### src/rtl/bias_add_stage.sv
// Bias-add stage: per-lane signed add of bias to adder-tree sums, 18-bit saturation,
// two-deep valid/ready pipeline with end-of-pass marker. Optional ReLU via BIAS_ADD_RELU_EN.
module bias_add_stage #(
   parameter int unsigned N_adder_tree = 16,
   parameter int unsigned DW           = 18,
   parameter int unsigned N_OUT        = 64
) (
   input  logic                         clk,
   input  logic                         rst,
   input  logic [N_adder_tree*DW-1:0]   bias_q,
   input  logic                         in_valid,
   output logic                         in_ready,
   input  logic [N_adder_tree*DW-1:0]   in_data,
   output logic                         out_valid,
   input  logic                         out_ready,
   output logic [N_adder_tree*DW-1:0]   out_data,
   output logic                         out_last,
   output logic                         sat_flag
);

   localparam int unsigned SW = DW + 1;
   localparam int unsigned VW = N_adder_tree * DW;
   localparam int unsigned CW = (N_OUT > 1) ? $clog2(N_OUT) : 1;
   localparam logic [CW-1:0] LAST_CNT = CW'(N_OUT - 1);

   logic                             s1_valid;
   logic [N_adder_tree-1:0][SW-1:0]  s1_sum;
   logic [N_adder_tree-1:0][SW-1:0]  sum_c;
   logic [VW-1:0]                    sat_c;
   logic                             sat_any_c;
   logic                             s1_load;
   logic                             s2_load;
   logic                             xfer;
   logic [CW-1:0]                    cnt;
   logic [CW-1:0]                    cnt_next;

   // Handshake: stage 1 frees up whenever stage 2 can take its contents.
   assign s2_load  = s1_valid && (!out_valid || out_ready);
   assign in_ready = !s1_valid || !out_valid || out_ready;
   assign s1_load  = in_valid && in_ready;
   assign xfer     = out_valid && out_ready;

   // One guard bit per lane keeps the raw sum exact before clamping.
   always_comb begin
      sum_c = '0;
      for (int i = 0; i < int'(N_adder_tree); i++) begin
         sum_c[i] = {in_data[DW*i+DW-1], in_data[DW*i +: DW]}
                  + {bias_q[DW*i+DW-1], bias_q[DW*i +: DW]};
      end
   end

   // Overflow shows as guard bit differing from the lane sign bit.
   always_comb begin
      sat_c     = '0;
      sat_any_c = 1'b0;
      for (int i = 0; i < int'(N_adder_tree); i++) begin
         if (s1_sum[i][SW-1] != s1_sum[i][SW-2]) begin
            sat_any_c = 1'b1;
            sat_c[DW*i +: DW] = s1_sum[i][SW-1] ? {1'b1, {(DW-1){1'b0}}}
                                                : {1'b0, {(DW-1){1'b1}}};
         end else begin
            sat_c[DW*i +: DW] = s1_sum[i][DW-1:0];
         end
`ifdef BIAS_ADD_RELU_EN
         if (sat_c[DW*i+DW-1]) begin
            sat_c[DW*i +: DW] = '0;
         end
`endif
      end
   end

   always_comb begin
      cnt_next = cnt;
      if (xfer) begin
         cnt_next = (cnt == LAST_CNT) ? '0 : cnt + CW'(1);
      end
   end

   always_ff @(posedge clk) begin
      if (rst) begin
         s1_valid  <= 1'b0;
         s1_sum    <= '0;
         out_valid <= 1'b0;
         out_data  <= '0;
         out_last  <= 1'b0;
         sat_flag  <= 1'b0;
         cnt       <= '0;
      end else begin
         if (s1_load) begin
            s1_sum <= sum_c;
         end
         s1_valid  <= s1_load || (s1_valid && !s2_load);
         out_valid <= s2_load || (out_valid && !out_ready);
         if (s2_load) begin
            out_data <= sat_c;
            out_last <= (cnt_next == LAST_CNT);
         end else if (xfer) begin
            out_last <= 1'b0;
         end
         if (s2_load && sat_any_c) begin
            sat_flag <= 1'b1;
         end
         cnt <= cnt_next;
      end
   end

endmodule
### config.mk
export PLATFORM = asap7
export DESIGN_NAME = bias_add_stage
export DESIGN_NICKNAME = d
export VERILOG_FILES = /design/src/rtl/bias_add_stage.sv
export SDC_FILE = /design/constraint.sdc
export NUM_CORES = 2
export LEC_CHECK = 0
export CAP_MARGIN = 15
export CORE_UTILIZATION = 40
export CORNER = TC
export DETAILED_ROUTE_END_ITERATION = 8
export DONT_BUFFER_PORTS = 1
export MAX_ROUTING_LAYER = M5
export PLACE_DENSITY_LB_ADDON = 0.2
export SLEW_MARGIN = 0
export SYNTH_ARGS = -nofsm -noshare
export SYNTH_HDL_FRONTEND = slang
export SYNTH_SLANG_ARGS = --single-unit
### constraint.sdc
# times in ps, capacitances in fF
create_clock -name clk -period 436 [get_ports clk]
set_clock_uncertainty 15 [all_clocks]
set_input_delay 21.8 -clock clk [delete_from_list [all_inputs] [get_ports clk]]
set_output_delay 21.8 -clock clk [all_outputs]
set_load 1 [all_outputs]
==> metrics <==
via count of the routed design 46689; core utilization of the finished layout 0.4844; count of input and output buffers 0; Detailed Route WL 17.29 mm; most used standard cell by instance count after synthesis DFFHQNx1_ASAP7_75t_R; worst min-delay path startpoint rst; beginning of the worst register-to-register path s1_valid; portion of the clock cycle consumed by the worst path in the final layout 0.8673; Area Growth Syn to Fin 19.96%; Setup Buffers After CTS 0; Fin Setup TNS 0 ps; DR pass1 iterations 5; worst hold path class in2reg; main area contributors after synthesis DFFHQNx1_ASAP7_75t_R 30%, MAJx2_ASAP7_75t_R 11%, OA211x2_ASAP7_75t_R 10%, XOR2x2_ASAP7_75t_R 9.6%, NAND2x1_ASAP7_75t_R 6.8%; storage element area 175.5 µm²; placed cell areas 589.1 µm²; Max-Slew Margin vs Limit 0.3888; count of fill cells added during filler insertion 7666; proportion of power drawn by combinational gates 0.376; number of instances on the worst hold path 3; power density relative to cell area 7478 nW/µm²; required time worst endpoint 502 ps; Hold EP sat_flag; GRT Resource Usage Total 0.1541; share of post-route cells with drive strength above 1 0.6250; final setup violation count 0; number of maximum-capacitance violations 0; CP arrival 444 ps; vias in the first global route 40087; share of power burned in registers 0.365; Clock Tree Root BUFx8_ASAP7_75t_R; most area-hungry cell type in the Yosys netlist DFFHQNx1_ASAP7_75t_R; number of antenna-violating nets in the routed design 0; Post-synth top flop DFFHQNx1_ASAP7_75t_R; count of pins over their slew limit 0; cell-internal power 3.749 mW; Initial Util 0.4038; placeable core region 1458 µm²; boundary pin count 872; placed cell count 4655; vertical extent of the die 40.36 µm; Worst Setup SP s1_valid; number of antenna cells inserted 0; drt drc 0; multi-input combinational cell area 376.4 µm²; horizontal die dimension 40.36 µm; post-detailed-placement half-perimeter wirelength 12.64 mm; startpoint types flop; RSZ-0062 raised after global routing false; leakage dissipation 590.5 nW; Fin Hold WS 3.754 ps; largest vdd supply drop 0.006682 V; number of warnings issued by yosys 1; Avg Cell Area, Syn 0.1316 µm²; routed via count divided by cell count 7.664; Synth top cells by count 602 x DFFHQNx1_ASAP7_75t_R, 528 x OA211x2_ASAP7_75t_R, 492 x MAJx2_ASAP7_75t_R; Clk Latency, worst-skew pair 97 ps; Die Area 1629 µm²; post-layout worst setup margin 57.86 ps; post-route cell area 706.0 µm²; Final #Nets 6329; biggest fanout along the worst timing path 81; Max Clock Freq 2.645 GHz; Async S/R FF share, synth 0; largest net degree at the start of global routing 109; Core Rows 141; Post-Place Setup Slack 56.49 ps; switching pwr 1.529 mW; number of buffers created by CTS 37; number of hold violations in the final report 0; count of different cell masters after synthesis 39; r2r worst-path depth 6; net count after synthesis 5085; FF-to-FF setup slack 58 ps; Sw Share 0.2897; final estimated routing congestion in global placement 0.6688; synthesized flop and latch total 602; fin cells 6092; portion of total power attributed to the clock network 0.260; first-pass GRT wire length 23.92 mm; Worst setup EP type flop; result of the run completed; maximum level of the CTS H-tree 2; transition time at the pin with the least slew margin 195.6 ps; cell count after synthesis 4473; minimum clock period 378.1 ps; clock slew at the register clock pins of the worst setup and hold paths 18 ps; clock sink count 602; post-layout power 5.279 mW; Mapped Area 588.5 µm²; Clock Tree Buf Depth 3; capture instance of the worst register-to-register path out_data[274]; post-DR wirelength/cell 2.837 µm; number of design-rule violations left by the first detailed-router iteration 848; critical setup path kind reg2reg; top-area cell type share of the netlist area 0.2983; total global routing overflow 0; share of the yosys chip area belonging to registers 0.2983; post-cts hold buffer count 947; clock tree from TritonCTS built
sequential cells by signal, summed over array words and instances, names as in the netlist:
register,cells
out_data,288
out_valid,1
cnt,6
sat_flag,1
out_last,1
s1_valid,1
s1_sum,304
logic make-up after synthesis:
logic type	Yosys count	synth area share
buf+inv	670	0.06209
compound gates	1129	0.2238
simple gates	1039	0.1562
xor+xnor	509	0.1388
flops	602	0.2983
fa+ha+maj	524	0.1208
placed cells by master, fill, tap and decap left out, types with 9 or more instances in the layout:
cell and instances:
AND2x2_ASAP7_75t_R 344, AND3x1_ASAP7_75t_R 55, AND4x1_ASAP7_75t_R 26, AO211x2_ASAP7_75t_R 22
AO21x1_ASAP7_75t_R 266, AO221x1_ASAP7_75t_R 30, AO22x1_ASAP7_75t_R 10, AO31x2_ASAP7_75t_R 14
AO32x1_ASAP7_75t_R 24, AOI211x1_ASAP7_75t_R 10, AOI21x1_ASAP7_75t_R 96, BUFx16f_ASAP7_75t_R 32
BUFx2_ASAP7_75t_R 1379, BUFx3_ASAP7_75t_R 52, BUFx6f_ASAP7_75t_R 20, DFFHQNx1_ASAP7_75t_R 602
FAx1_ASAP7_75t_R 32, INVx1_ASAP7_75t_R 422, MAJx2_ASAP7_75t_R 492, NAND2x1_ASAP7_75t_R 456
NOR2x1_ASAP7_75t_R 19, OA211x2_ASAP7_75t_R 528, OA21x2_ASAP7_75t_R 52, OA22x2_ASAP7_75t_R 11
OAI22x1_ASAP7_75t_R 42, OR2x2_ASAP7_75t_R 87, OR3x1_ASAP7_75t_R 31, OR4x1_ASAP7_75t_R 9
XNOR2x2_ASAP7_75t_R 153, XOR2x2_ASAP7_75t_R 354
worst max-delay path by stage:
stage,endpoint,depth (start not counted)
6_report,out_data[274],6
2_1_floorplan,s1_sum[264],10
4_1_cts,out_data[72],6
5_1_grt,out_data[281],6
3_3_place_gp,s1_sum[264],10
3_5_place_dp,s1_sum[264],10
power by group through the flow:
stage	clock, mW	sequential (mW)	combinational [mW]
2_1_floorplan	0	1.97	1.34
3_3_place_gp	0	1.98	1.51
3_5_place_dp	0	1.98	1.51
4_1_cts	1.38	1.93	1.84
5_1_grt	1.43	1.93	2.07
6_report	1.37	1.93	1.98
cell type report:
type | instances | area share
Multi-Input combinational cell | 3201 | 0.5332
Inverter | 423 | 0.02627
Clock buffer | 52 | 0.02156
Sequential cell | 602 | 0.2487
Tap cell | 353 | 0.01458
Timing Repair Buffer | 1452 | 0.1540
Clock inverter | 9 | 0.001735
critical path, stage by stage, from the launching register on:
cell	delay (ps)
DFFHQNx1_ASAP7_75t_R	59
BUFx3_ASAP7_75t_R	54
NOR2x1_ASAP7_75t_R	37
BUFx6f_ASAP7_75t_R	32
BUFx10_ASAP7_75t_R	39
NAND2x1_ASAP7_75t_R	37
OA211x2_ASAP7_75t_R	32
layer usage:
layer / track usage / vias to the layer above / wire (µm)
M1: - / 17780 / -
M2: 0.2576 / 25646 / 6419
M3: 0.2330 / 2622 / 8064
M4: 0.05339 / 641 / 1919
M5: 0.03612 / 0 / 883
M6: - / 0 / 0
M7: - / - / 0
(Power assumes the default switching activity.)
